===== src/rtl/nibble_rle_encoder.sv =====
// nibble_rle_encoder
// Run-length encoder for a stream of 4-bit samples. Consecutive identical
// nibbles are folded into (value, run-length) pairs. Each pair is presented
// on a registered valid/ready port, and upstream backpressure is exposed
// through in_ready. A run is split when its length reaches the maximum that
// CNT_W bits can hold. A flush closes the open run.

module nibble_rle_encoder #(
   parameter int CNT_W = 4
) (
   input  logic             clk,
   input  logic             reset,
   input  logic [3:0]       in_data,
   input  logic             in_valid,
   output logic             in_ready,
   input  logic             flush,
   output logic [3:0]       out_data,
   output logic [CNT_W-1:0] out_count,
   output logic             out_valid,
   input  logic             out_ready,
   output logic             run_active
);

   // Longest run one pair can describe. Also the run length of 1 used to
   // open a fresh run.
   localparam logic [CNT_W-1:0] MAX_RUN  = {CNT_W{1'b1}};
   localparam logic [CNT_W-1:0] CNT_ONE  = {{(CNT_W-1){1'b0}}, 1'b1};
   localparam logic [CNT_W-1:0] CNT_ZERO = {CNT_W{1'b0}};

   // IDLE: no run is open. RUN: a run is being accumulated.
   typedef enum logic [0:0] {
      ST_IDLE = 1'b0,
      ST_RUN  = 1'b1
   } state_t;

   state_t           state_r;
   state_t           state_nxt_s;
   logic [3:0]       run_val_r;
   logic [3:0]       run_val_nxt_s;
   logic [CNT_W-1:0] run_cnt_r;
   logic [CNT_W-1:0] run_cnt_nxt_s;

   logic [3:0]       out_data_r;
   logic [CNT_W-1:0] out_count_r;
   logic             out_valid_r;

   logic             slot_free_s;
   logic             in_ready_s;
   logic             accept_s;
   logic             flush_go_s;
   logic             extend_s;
   logic             emit_s;
   logic [3:0]       emit_val_s;
   logic [CNT_W-1:0] emit_cnt_s;

   // Handshake decode. The output slot can take a new pair when it is empty
   // or is being drained this cycle. A pending flush holds off new samples,
   // so a sample and a flush never meet on the same edge.
   always_comb begin
      slot_free_s = (~out_valid_r) | out_ready;
      in_ready_s  = slot_free_s & (~flush);
      accept_s    = in_valid & in_ready_s;
      flush_go_s  = flush & slot_free_s;
      extend_s    = (in_data == run_val_r) && (run_cnt_r != MAX_RUN);
   end

   // Next-state and emit decision for the run accumulator.
   always_comb begin
      state_nxt_s   = state_r;
      run_val_nxt_s = run_val_r;
      run_cnt_nxt_s = run_cnt_r;
      emit_s        = 1'b0;
      emit_val_s    = 4'h0;
      emit_cnt_s    = CNT_ZERO;
      case (state_r)
         ST_IDLE: begin
            if (accept_s) begin
               state_nxt_s   = ST_RUN;
               run_val_nxt_s = in_data;
               run_cnt_nxt_s = CNT_ONE;
            end else begin
               // A flush with no open run has nothing to close.
               state_nxt_s = ST_IDLE;
            end
         end
         ST_RUN: begin
            if (accept_s) begin
               state_nxt_s = ST_RUN;
               if (extend_s) begin
                  run_cnt_nxt_s = run_cnt_r + CNT_ONE;
               end else begin
                  // A different value or a saturated count closes the run.
                  // The incoming sample then opens the next run.
                  emit_s        = 1'b1;
                  emit_val_s    = run_val_r;
                  emit_cnt_s    = run_cnt_r;
                  run_val_nxt_s = in_data;
                  run_cnt_nxt_s = CNT_ONE;
               end
            end else if (flush_go_s) begin
               emit_s        = 1'b1;
               emit_val_s    = run_val_r;
               emit_cnt_s    = run_cnt_r;
               state_nxt_s   = ST_IDLE;
               run_cnt_nxt_s = CNT_ZERO;
            end else begin
               // Idle input cycles are transparent to an open run.
               state_nxt_s = ST_RUN;
            end
         end
         default: begin
            state_nxt_s   = ST_IDLE;
            run_val_nxt_s = 4'h0;
            run_cnt_nxt_s = CNT_ZERO;
         end
      endcase
   end

   // Run accumulator state register.
   always_ff @(posedge clk) begin
      if (reset) begin
         state_r   <= ST_IDLE;
         run_val_r <= 4'h0;
         run_cnt_r <= CNT_ZERO;
      end else begin
         state_r   <= state_nxt_s;
         run_val_r <= run_val_nxt_s;
         run_cnt_r <= run_cnt_nxt_s;
      end
   end

   // Output pair register. An emit loads a new pair, which may replace a pair
   // that is retiring on the same edge. Otherwise an accepted pair clears
   // valid, and a stalled pair is held.
   always_ff @(posedge clk) begin
      if (reset) begin
         out_valid_r <= 1'b0;
         out_data_r  <= 4'h0;
         out_count_r <= CNT_ZERO;
      end else if (emit_s) begin
         out_valid_r <= 1'b1;
         out_data_r  <= emit_val_s;
         out_count_r <= emit_cnt_s;
      end else if (out_valid_r && out_ready) begin
         out_valid_r <= 1'b0;
      end else begin
         out_valid_r <= out_valid_r;
      end
   end

   assign in_ready   = in_ready_s;
   assign out_data   = out_data_r;
   assign out_count  = out_count_r;
   assign out_valid  = out_valid_r;
   assign run_active = (state_r == ST_RUN);

endmodule


===== config.mk =====
export PLATFORM = asap7
export DESIGN_NAME = nibble_rle_encoder
export DESIGN_NICKNAME = d
export VERILOG_FILES = /design/src/rtl/nibble_rle_encoder.sv
export SDC_FILE = /design/constraint.sdc
export NUM_CORES = 1
export LEC_CHECK = 0
export BUFFER_PORTS_ARGS = -buffer_cell BUFx4_ASAP7_75t_R
export CAP_MARGIN = 20
export CORE_MARGIN = 1
export CORE_UTILIZATION = 25
export CORNER = TC
export DETAILED_ROUTE_END_ITERATION = 10
export PLACE_DENSITY_LB_ADDON = 0.1
export REMOVE_ABC_BUFFERS = 1
export SYNTH_ARGS = -nofsm -noshare
export SYNTH_HDL_FRONTEND = slang
export SYNTH_SLANG_ARGS = --single-unit

===== constraint.sdc =====
# times in ps, capacitances in fF
create_clock -name clk -period 250 [get_ports clk]
set_input_delay 62.5 -clock clk [delete_from_list [all_inputs] [get_ports clk]]
set_output_delay 62.5 -clock clk [all_outputs]
set_load 1 [all_outputs]

Yosys cells after proc, flatten, opt, wreduce, memory -nomap -nowiden --
Index checks and enable logic that the tools add are counted.
Word-level totals: logic and storage cells 52, register bits 18, bits of input ports 9, output and inout port bits 11
Operators by class: muxes and demuxes 27, bitwise gates (word level) 7, reduce and logical (&&, ||, !) cells 5, add/subtract/negate cells 1, equality and inequality tests 6
Operator list (count):
- 2-to-1 mux 4 bit | 15
- case mux 4 bit (2 select lines) | 2
- 2-to-1 mux 1 bit | 9
- adder 4 x 1 -> 4 bit (second input constant) | 1
- == test 4 bit | 1
- inequality test 2 bit (second input constant) | 2
- inequality test 4 bit (second input constant) | 1
- AND 1 bit | 3
- inequality test 3 x 1 -> 1 bit (second input constant) | 1
- NOT 1 bit | 3
- AND reduction 3 bit | 1
- logical AND 1 bit | 2
- inequality test 2 x 1 -> 1 bit (second input constant) | 1
- case mux 1 bit (2 select lines) | 1
- AND reduction 2 bit | 1
- nonzero test 2 bit | 1
- bitwise OR 1 bit | 1

Longest topological paths before layout --
Gate-level depths: netlist (run 1).
word-level depth 7, mapped depth 7, mapped depth without buffers 5

Worst setup path after synthesis (run 1) --
No wires, ideal clock.
path kind register to register, start reg run_cnt_r[0], end reg out_data_r[1], in the netlist out_data[1], buffers on the path 2, arrival 258.0 ps, clock period less this slack 264.7 ps, cell stages (with the launch flop) 8, required time 243.2 ps, slack -14.7 ps, library setup time 6.8 ps, path through DFFHQNx1 > OR4x2 > NAND3x2 > OA31x2 > BUFx12f > BUFx12f > NAND2x1 > OA211x2
Between the ends: cells in the longest elaborated chain, start to end 5, elaborated cells on any way between the ends 8, classes of those cells 1 x eq/ne; 6 x mux; 1 x reduce/logical
RTL lines:
- from (decl) | line 40 | logic [CNT_W-1:0] run_cnt_r;
- from (signal assigned) | line 128 | run_cnt_r <= run_cnt_nxt_s;
- inequality test 4 bit * | line 64 | extend_s = (in_data == run_val_r) && (run_cnt_r != MAX_RUN);
- logical AND 1 bit * | line 64
- 2-to-1 mux 4 bit / 2-to-1 mux 1 bit (equally long branches) | line 89 | if (extend_s) begin
- 2-to-1 mux 4 bit / 2-to-1 mux 1 bit (equally long branches) | line 87 | if (accept_s) begin
- 2-to-1 mux 4 bit / 2-to-1 mux 1 bit (equally long branches) | line 75 | case (state_r)
- to (signal assigned) | line 142 | out_data_r <= emit_val_s;
- to (decl) | line 43 | logic [3:0] out_data_r;
Mark *: on every way between the ends. The rest lies on a longest branch, timed or not. A chain may end at the register's enable or synchronous reset.

Worst setup path in the final report (run 1) --
start reg out_valid_r, in the netlist out_valid, end reg run_cnt_r[2]
Between the ends: cells in the longest elaborated chain, start to end 6, elaborated cells on any way between the ends 10, classes of those cells 2 x eq/ne; 2 x mux; 5 x bitwise; 1 x reduce/logical
RTL lines:
- from (decl) | line 45 | logic out_valid_r;
- from (signal assigned) | line 147 | out_valid_r <= out_valid_r;
- NOT 1 bit * | line 60 | slot_free_s = (~out_valid_r) | out_ready;
- bitwise OR 1 bit * | line 60
- AND 1 bit | line 61 | in_ready_s = slot_free_s & (~flush);
- AND 1 bit | line 62 | accept_s = in_valid & in_ready_s;
- 2-to-1 mux 4 bit (tied with other cells) | line 87
- case mux 4 bit (2 select lines) / AND reduction 2 bit (equally long branches)
Marked as above.

==> impl_metrics.yaml, run 1 <==
outcome:
  outcome: "completed"
cts:
  clock_sinks: 18
  htree_levels: 1
  cts_buffer_depth: 2
  numCtsBuffers: 3
  clk_pin_slew_ps: 33
  clkLatencyLatePin_ps: 45
  cts_tree: "done"
  cts_root_buf: "BUFx2"
  cts_hold_buf: 0
synthesis:
  ys_warn_count: 1
  ys_types: 24
  synth_area_sq_um: 13.43
  ys_ff_latch: 18
  postSynthAreaPerCell_sq_um: 0.1399
  synth-seq-area-share_pct: 39.09
  syn_inst: 96
detailed_routing:
  routed-via-count: 936
  routed_wirelength_microns: 245
  top_layer_used: "M5"
  vias_per_cell: 5.059
  m3_length_microns: 105
  postRouteAntennaNets: 0
  wl_m4_microns: 16
  drtPass1Iterations: 3
  wl_m2_microns: 112
  first_iter_violations: 1
  drc: 0
  wl_per_cell_microns: 1.324
timing:
  period_minus_slack_ps: 248.6
  worst_slack_ps: 1.430
  rsz0062_at_grt: "true"
  slew_viol_final: 0
  fmaxAchievable_mhz: 4023
  setup_viol: 0
  max-slew-margin-rel_pct: 76.35
  tns_ps: 0
  skew_ps: 4.296
  max_slew.worst_pin.slew_ps: 75.68
  finalHoldViolations: 0
  final.period_utilization_pct: 99.43
worst_setup_path:
  worstSetupPathType: "flip-flop to flip-flop"
  crit_path_end_kind: "flip-flop"
  crit_chain: "NOR2x1 -> BUFx3 -> OR4x1 -> OR3x1 -> OR4x1 -> AOI21x1"
  worstPathMaxFanout: 3
  arrival_ps: 281
  slowest_stage: "DFFHQNx1"
  cp-start-kind: "flip-flop"
  crit_required_ps: 282
  path_common_cell: "OR4x1"
  rr_worst_depth: 6
  critical-path-top-delay-family: "simple AND/OR/NAND/NOR gates"
  cp_num_buf_inv: 1
  max_stage_delay_ps: 66
  critPathLaunch: "out_valid"
  reg2reg_slack_ps: 1
  r2r-end: "run_cnt_r[2]"
  r2r-start: "out_valid"
grt:
  grt-ovfl-total: 0
  grt_pass1_vias: 949
  grt_max_degree: 14
  track_usage_pct: 3.681
  grt_pass1_wl_microns: 402
floorplanning:
  row_count: 26
  die_w_microns: 9.328
  die_h_microns: 9.328
  io_pins: 20
  fp.dieArea_sq_um: 87.01
  start_util_pct: 26.24
  core_region_area_sq_um: 51.18
placement:
  globalplace.congestion: 0.4987
  io_buffers: 19
  dpl_cell_area_sq_um: 17.41
  post-place-ws_ps: -20.71
  detailed_place_hpwl_microns: 191.7
final_layout:
  multiInputGateArea_sq_um: 6.882
  layout.nets: 143
  fin_area_sq_um: 18.46
  seqCellArea_sq_um: 5.249
  num-fill-cells: 274
  post_route_cells_drive_above_1_share_pct: 52.63
  diodes: 0
  area_growth_pct: 37.46
flow_run:
  maxCapViolCount: 0
pwr:
  p_per_area_mw_per_mm2: 10360
  power_switching_uw: 51.06
  irDropWorstVdd_mv: 1.700
  pwr-share-clk_pct: 24.4
  internal_power_uw: 140.1
  comb_power_share_pct: 26.0
  p_sw_share_pct: 26.70
  p_leak_uw: 0.01752
  sequentialPowerShare_pct: 49.6
hold_path:
  min_from: "reset"
  hold_path_class: "primary input to flip-flop"
  whs_path_depth: 2
  hold_end: "run_cnt_r[2]"
==> cell families after synthesis <==
| logic type | after synthesis | share of synthesized area [%] |
|---|---|---|
| AOI/OAI and AO/OA | 24 | 22.80 |
| and+or+nand+nor | 31 | 23.24 |
| DFF | 18 | 39.09 |
| buffers and inverters | 19 | 10.10 |
| xor gates and xnor gates | 4 | 4.777 |
==> flip-flops by register name (all words and copies together) (netlist names) <==
| signal | count |
|---|---|
| run_cnt_r | 4 |
| out_valid | 1 |
| run_active | 1 |
| out_count | 4 |
| out_data | 4 |
| run_val_r | 4 |
==> power by group through the flow <==
stage	sequential, uW	combinational, uW	clock [uW]
after floorplan	99.8	26.1	0
after global placement	98.6	46.2	0
after detailed placement	98.7	46.4	0
after CTS	94.9	49.1	48.0
after global routing	95.0	52.4	50.7
final	94.9	49.7	46.6
==> through the flow <==
step,power [uW],hold slack [ps],util (%),std cells
finish,191.2,33.77,36.07,185
global route,198.1,31.89,36.07,185
detailed placement,145.0,69.65,34.02,176
global placement,144.9,68.65,34.02,176
floorplan,125.9,57.21,-,92
CTS,192.0,32.11,35.61,184
==> cells in the mapped netlist (all sizes together) <==
cell type	number	share of area [%]
OR4	5	4.1
AOI211	1	1.3
OA211	14	12
AND4	1	0.76
BUF	4	5.0
NAND2	13	8.5
OA21	1	0.76
OR3	3	2.0
OR2	2	1.3
XOR2	4	4.8
INV	15	5.1
AND3	1	0.65
DFFHQN	18	39
AOI21	2	1.7
OA31	1	1.6
NOR2	4	2.6
AO31	1	1.7
AOI221	1	1.5
NAND3	2	3.4
AO21	3	2.0
==> worst reg2reg max path, stage delays in order, from the launching register on <==
cell,delay [ps]
DFFHQNx1,66
NOR2x1,18
BUFx3,21
OR4x1,42
OR3x1,38
OR4x1,38
AOI21x1,13
==> worst max-delay path by stage <==
stage | to | slack [ps] | depth (start not counted)
global placement | out_count[2] | -18 | 6
floorplan | out_count[0] | -8 | 4
finish | run_cnt_r[2] | 1 | 6
CTS | run_cnt_r[2] | -0.2 | 6
detailed placement | out_count[0] | -21 | 6
global route | run_cnt_r[2] | -11 | 6
==> per-layer routing <==
metal	GRT usage (%)	up-vias
M1	-	403
M2	7.908	487
M3	6.732	34
M4	1.782	12
M5	1.664	0
M6	0	0
M7	0	-
==> cell type report <==
class                   count  area share (%)
inverters                  15           3.712
multi-input cells          59           37.28
flip-flops and latches     18           28.44
well taps                  52           8.215
repair buffers             37           20.54
clock buffers               4           1.817
==> what timing repair did <==
action | in CTS | in global routing
resized for setup | 1 | 2
setup buffers | 4 | 1
pin swaps | 5 | 3
setup endpoints to repair | 4 | 4
==> placed cells by master (no fill, tap or decap), types with 2 or more instances in the layout <==
cell       n
BUFx4     18
DFFHQNx1  18
INVx1     14
OA211x2   14
BUFx3     14
NAND2x1   13
BUFx6f     5
XOR2x2     4
NOR2x1     3
OR4x2      3
OR3x1      3
AO21x1     3
BUFx2      3
OR2x2      2
OR4x1      2
AOI21x1    2
No activity file was read; power rests on OpenSTA's default activity.
==> inputs of run 2 (changes only) <==
--- a/config.mk
+++ b/config.mk
@@ -8,10 +8,10 @@
 export BUFFER_PORTS_ARGS = -buffer_cell BUFx4_ASAP7_75t_R
 export CAP_MARGIN = 20
 export CORE_MARGIN = 1
-export CORE_UTILIZATION = 25
+export CORE_UTILIZATION = 49
 export CORNER = TC
 export DETAILED_ROUTE_END_ITERATION = 10
-export PLACE_DENSITY_LB_ADDON = 0.1
+export PLACE_DENSITY_LB_ADDON = 0.15
 export REMOVE_ABC_BUFFERS = 1
 export SYNTH_ARGS = -nofsm -noshare
 export SYNTH_HDL_FRONTEND = slang
==> impl_metrics.yaml, run 2 (synthesis gave the netlist of run 1 again) <==
outcome:
  outcome: "completed"
pwr:
  p_leak_uw: 0.01648
  p_per_area_mw_per_mm2: 10270
  total_power_uw: 179.2
  irDropWorstVdd_mv: 4.443
timing:
  period_minus_slack_ps: 242.6
  tns_ps: 0
  slew_viol_final: 0
  fmaxAchievable_mhz: 4122
  final.period_utilization_pct: 97.05
  max-slew-margin-rel_pct: 77.93
  finalHoldViolations: 0
  max_slew.worst_pin.slew_ps: 70.61
  setup_viol: 0
  hold_ws_ps: 33.72
  rsz0062_at_grt: "false"
  skew_ps: 3.809
placement:
  detailed_place_hpwl_microns: 168.5
  io_buffers: 19
  globalplace.congestion: 0.4825
detailed_routing:
  postRouteAntennaNets: 0
  drtPass1Iterations: 2
  wl_m4_microns: 17
  vias_per_cell: 5.437
  routed-via-count: 908
  routed_wirelength_microns: 214
  drc: 0
  m3_length_microns: 103
  first_iter_violations: 11
  wl_m2_microns: 82
  wl_per_cell_microns: 1.281
final_layout:
  final_common_cell: "BUFx4"
  area_growth_pct: 29.97
  layout.nets: 140
  diodes: 0
  final_cell_mix: "BUFx4 (19), DFFHQNx1 (18), INVx1 (14), OA211x2 (14)"
  post_route_cells_drive_above_1_share_pct: 50.39
worst_setup_path:
  r2r-end: "out_count[0]"
  r2r-start: "run_cnt_r[1]"
  reg2reg_slack_ps: 7
  arrival_ps: 285
  cp-start-kind: "flip-flop"
  crit_path_end_kind: "flip-flop"
  rr_worst_depth: 6
  crit_required_ps: 292
  worstSetupPathType: "flip-flop to flip-flop"
  worstPathMaxFanout: 12
  crit_end: "out_count[0]"
  critPathLaunch: "run_cnt_r[1]"
grt:
  grt_pass1_vias: 948
  track_usage_pct: 5.371
  grt_max_degree: 14
  grt_pass1_wl_microns: 359
  grt-ovfl-total: 0
floorplanning:
  io_pins: 20
  die_h_microns: 7.234
  start_util_pct: 50.49
  row_count: 19
  core_region_area_sq_um: 26.59
  die_w_microns: 7.234
  fp.dieArea_sq_um: 52.33
hold_path:
  hold_path_class: "primary input to flip-flop"
cts:
  clk_pin_slew_ps: 30
  htree_levels: 1
  clkLatencyLatePin_ps: 44
  clock_sinks: 18
  cts_root_buf: "BUFx2"
  cts_resized: 0
  numCtsBuffers: 3
  cts_hold_buf: 0
  cts_tree: "done"
  cts_buffer_depth: 2
flow_run:
  maxCapViolCount: 0
-- run 2: changes by cell type in the layout (fill, tap and decap cells not counted) --
cell    change
BUFx3       -1
BUFx4       +1
BUFx4f      -1
BUFx6f      -3
NOR2x1      +1
NOR2x2      -1
-- run 2: what timing repair did --
item / CTS / global route
setup buffers: 2 / 0
pin swaps: 1 / 1
endpoints found under the setup margin: 5 / 1
-- run 2: metrics by stage --
stage / worst slack, ps / util, % / cells / instance area [sq um]
detailed placement: -18.86 / 64.25 / 163 / 17.09
global placement: -17.13 / 64.25 / 163 / 17.09
global route: 0.5639 / 65.63 / 167 / 17.45
finish: 7.378 / 65.63 / 167 / 17.45
CTS: 7.200 / 65.63 / 167 / 17.45
floorplan: -7.735 / - / 92 / 12.76
-- run 2: cell type report --
| class | count | area, sq um |
|---|---|---|
| well taps | 38 | 1.108 |
| flip-flops and latches | 18 | 5.249 |
| repair buffers | 34 | 3.368 |
| inverters | 15 | 0.6853 |
| clock buffers | 3 | 0.2187 |
| fillers | 144 | 9.142 |
| multi-input cells | 59 | 6.823 |
-- run 2: metal layers --
layer	vias to the layer above	share of wire, %	GRT usage, %
M3	36	48	11.30
M4	14	7.9	2.437
M6	0	0	0
M2	463	38	10.43
M1	395	-	-
M5	0	4.7	2.076
M7	-	0	0
-- run 2: worst min-delay path by stage --
stage	from	to	slack, ps	cells after the start
floorplan	reset	run_cnt_r[1]	57	1
CTS	reset	run_cnt_r[1]	34	2
detailed placement	run_active	run_active	71	1
global route	reset	run_cnt_r[1]	33	2
finish	reset	run_cnt_r[1]	34	2
global placement	run_active	run_active	70	1
-- run 2: worst max-delay path, cell delays in order, from the launching register on --
cell	delay, ps
DFFHQNx1	58
OR4x2	57
NAND3x2	22
OA31x2	33
BUFx6f	24
NAND2x1	10
OA211x2	35
-- run 2: where the power goes --
group / switching [uW] / internal (uW) / leakage (uW)
Combinational: 20.6 / 26.4 / 0.0123
Sequential: 2.68 / 92.3 / 0.00401
Clock: 24.8 / 12.6 / 0.000205
Total: 48.0 / 131 / 0.0165
==> inputs of run 3 (changes only) <==
--- a/config.mk
+++ b/config.mk
@@ -7,6 +7,7 @@
 export LEC_CHECK = 0
 export BUFFER_PORTS_ARGS = -buffer_cell BUFx4_ASAP7_75t_R
 export CAP_MARGIN = 20
+export CORE_ASPECT_RATIO = 0.7
 export CORE_MARGIN = 1
 export CORE_UTILIZATION = 49
 export CORNER = TC
==> impl_metrics.yaml, run 3 (synthesis gave the netlist of run 1 again) <==
outcome:
  outcome: "completed"
worst_setup_path:
  cp.depth: 3
  reg2reg_slack_ps: 9
  worstPathMaxFanout: 4
  path_common_cell: "NOR2x1"
  slowest_stage: "DFFHQNx1"
  crit_path_end_kind: "primary output"
  arrival_ps: 181
  max_stage_delay_ps: 65
  crit_required_ps: 188
  cp_num_buf_inv: 1
  rr_worst_depth: 5
  cp-start-kind: "flip-flop"
  critical-path-top-delay-family: "flip-flops"
  crit_chain: "NOR2x1 -> NOR2x1 -> BUFx4f"
  worstSetupPathType: "flip-flop to primary output"
timing:
  max-slew-margin-rel_pct: 76.83
  worst_slack_ps: 6.653
  fmaxAchievable_mhz: 4109
  tns_ps: 0
  finalHoldViolations: 0
  max_slew.worst_pin.slew_ps: 74.15
  skew_ps: 3.571
  rsz0062_at_grt: "true"
  final.period_utilization_pct: 97.34
  period_minus_slack_ps: 243.3
  setup_viol: 0
  slew_viol_final: 0
final_layout:
  fin_util_pct: 68.70
  layout.cells.non_filler: 159
  layout.nets: 139
  final_cell_mix: "BUFx4 (18), DFFHQNx1 (18), INVx1 (14), OA211x2 (14)"
  post_route_cells_drive_above_1_share_pct: 50.39
  area_growth_pct: 28.67
  num-fill-cells: 137
  diodes: 0
pwr:
  p_sw_share_pct: 27.52
  pwr-share-clk_pct: 25.1
  internal_power_uw: 137.1
  power_switching_uw: 52.06
  irDropWorstVdd_mv: 2.073
  comb_power_share_pct: 24.7
  p_leak_uw: 0.01616
  total_power_uw: 189.2
  p_per_area_mw_per_mm2: 10950
  sequentialPowerShare_pct: 50.2
cts:
  clock_sinks: 18
  clk_pin_slew_ps: 33
  cts_root_buf: "BUFx2"
  numCtsBuffers: 3
  cts_hold_buf: 0
  cts_tree: "done"
  clkLatencyLatePin_ps: 46
  cts_buffer_depth: 2
  htree_levels: 1
placement:
  post-place-ws_ps: -20.12
  detailed_place_hpwl_microns: 174.6
  dp_cells: 153
  io_buffers: 19
  globalplace.congestion: 0.4767
grt:
  track_usage_pct: 6.067
  grt-ovfl-total: 0
  grt_pass1_wl_microns: 396
  grt_pass1_vias: 954
  grt_max_degree: 14
detailed_routing:
  drc: 0
  drtPass1Iterations: 2
  first_iter_violations: 11
  wl_per_cell_microns: 1.497
  vias_per_cell: 6.176
  routed_wirelength_microns: 238
  postRouteAntennaNets: 0
  routed-via-count: 982
floorplanning:
  row_count: 15
  start_util_pct: 53.39
  die_w_microns: 8.256
  die_h_microns: 6.379
  core_region_area_sq_um: 25.15
  io_pins: 20
  fp.dieArea_sq_um: 52.67
hold_path:
  whs_path_depth: 2
  hold_path_class: "primary input to flip-flop"
flow_run:
  maxCapViolCount: 0
==> run 3: cell count changes in the layout (fill, tap and decap cells not counted) <==
| cell | delta |
|---|---|
| OA31x2 | +1 |
| BUFx6f | -2 |
| BUFx4 | -1 |
| BUFx4f | +2 |
==> run 3: layout make-up <==
type                    instances  area (sq um)  share of cell area (%)
clock buffers                   4        0.3353                   1.941
inverters                      15        0.6853                   3.966
multi-input cells              60         7.042                   40.76
flip-flops and latches         18         5.249                   30.38
well taps                      30        0.8748                   5.063
repair buffers                 32         3.091                   17.89
==> run 3: path summary, 6_finish.rpt <==
path,startpoint,end
hold / removal,reset,run_cnt_r[1]
hold reg to reg,run_active,run_active
setup / recovery,out_valid,in_ready
setup reg to reg,run_cnt_r[0],out_count[0]
==> run 3: worst register-to-register path: stages (launching register included) <==
cell	delay (ps)
DFFHQNx1	58
OR4x2	56
NAND3x2	25
OA31x2	49
NAND2x1	14
OA211x2	37
==> run 3: power groups by stage <==
| stage | clock, uW | combinational, uW | sequential [uW] |
|---|---|---|---|
| after global routing | 50.1 | 48.8 | 95.2 |
| after detailed placement | 0 | 44.7 | 98.7 |
| after global placement | 0 | 44.4 | 98.6 |
| after floorplan | 0 | 26.1 | 99.8 |
| final | 47.4 | 46.8 | 95.0 |
| after CTS | 48.0 | 45.9 | 95.0 |
==> run 3: routing by layer <==
metal | GRT usage [%] | routed length (microns) | vias up
M1 | - | - | 397
M2 | 13.04 | 100 | 523
M3 | 10.59 | 102 | 49
M4 | 3.251 | 24 | 13
M5 | 3.239 | 11 | 0
M6 | 0 | 0 | 0
M7 | 0 | 0 | -
==> run 3: per-stage QoR <==
step / hold slack (ps) / cell area [sq um]
after floorplan: 57.21 / 12.76
after global placement: 67.69 / 16.62
after detailed placement: 70.80 / 16.62
after CTS: 30.94 / 17.09
after global routing: 30.12 / 17.28
final: 31.67 / 17.28
==> run 3: timing repair <==
item                                    4_1_cts  5_1_grt
endpoints found under the setup margin        2        2
cloned                                        1        0
pin swaps                                     1        5
gates resized for setup                       0        1
setup buffers                                 0        2
endpoints found under the hold margin         0        0
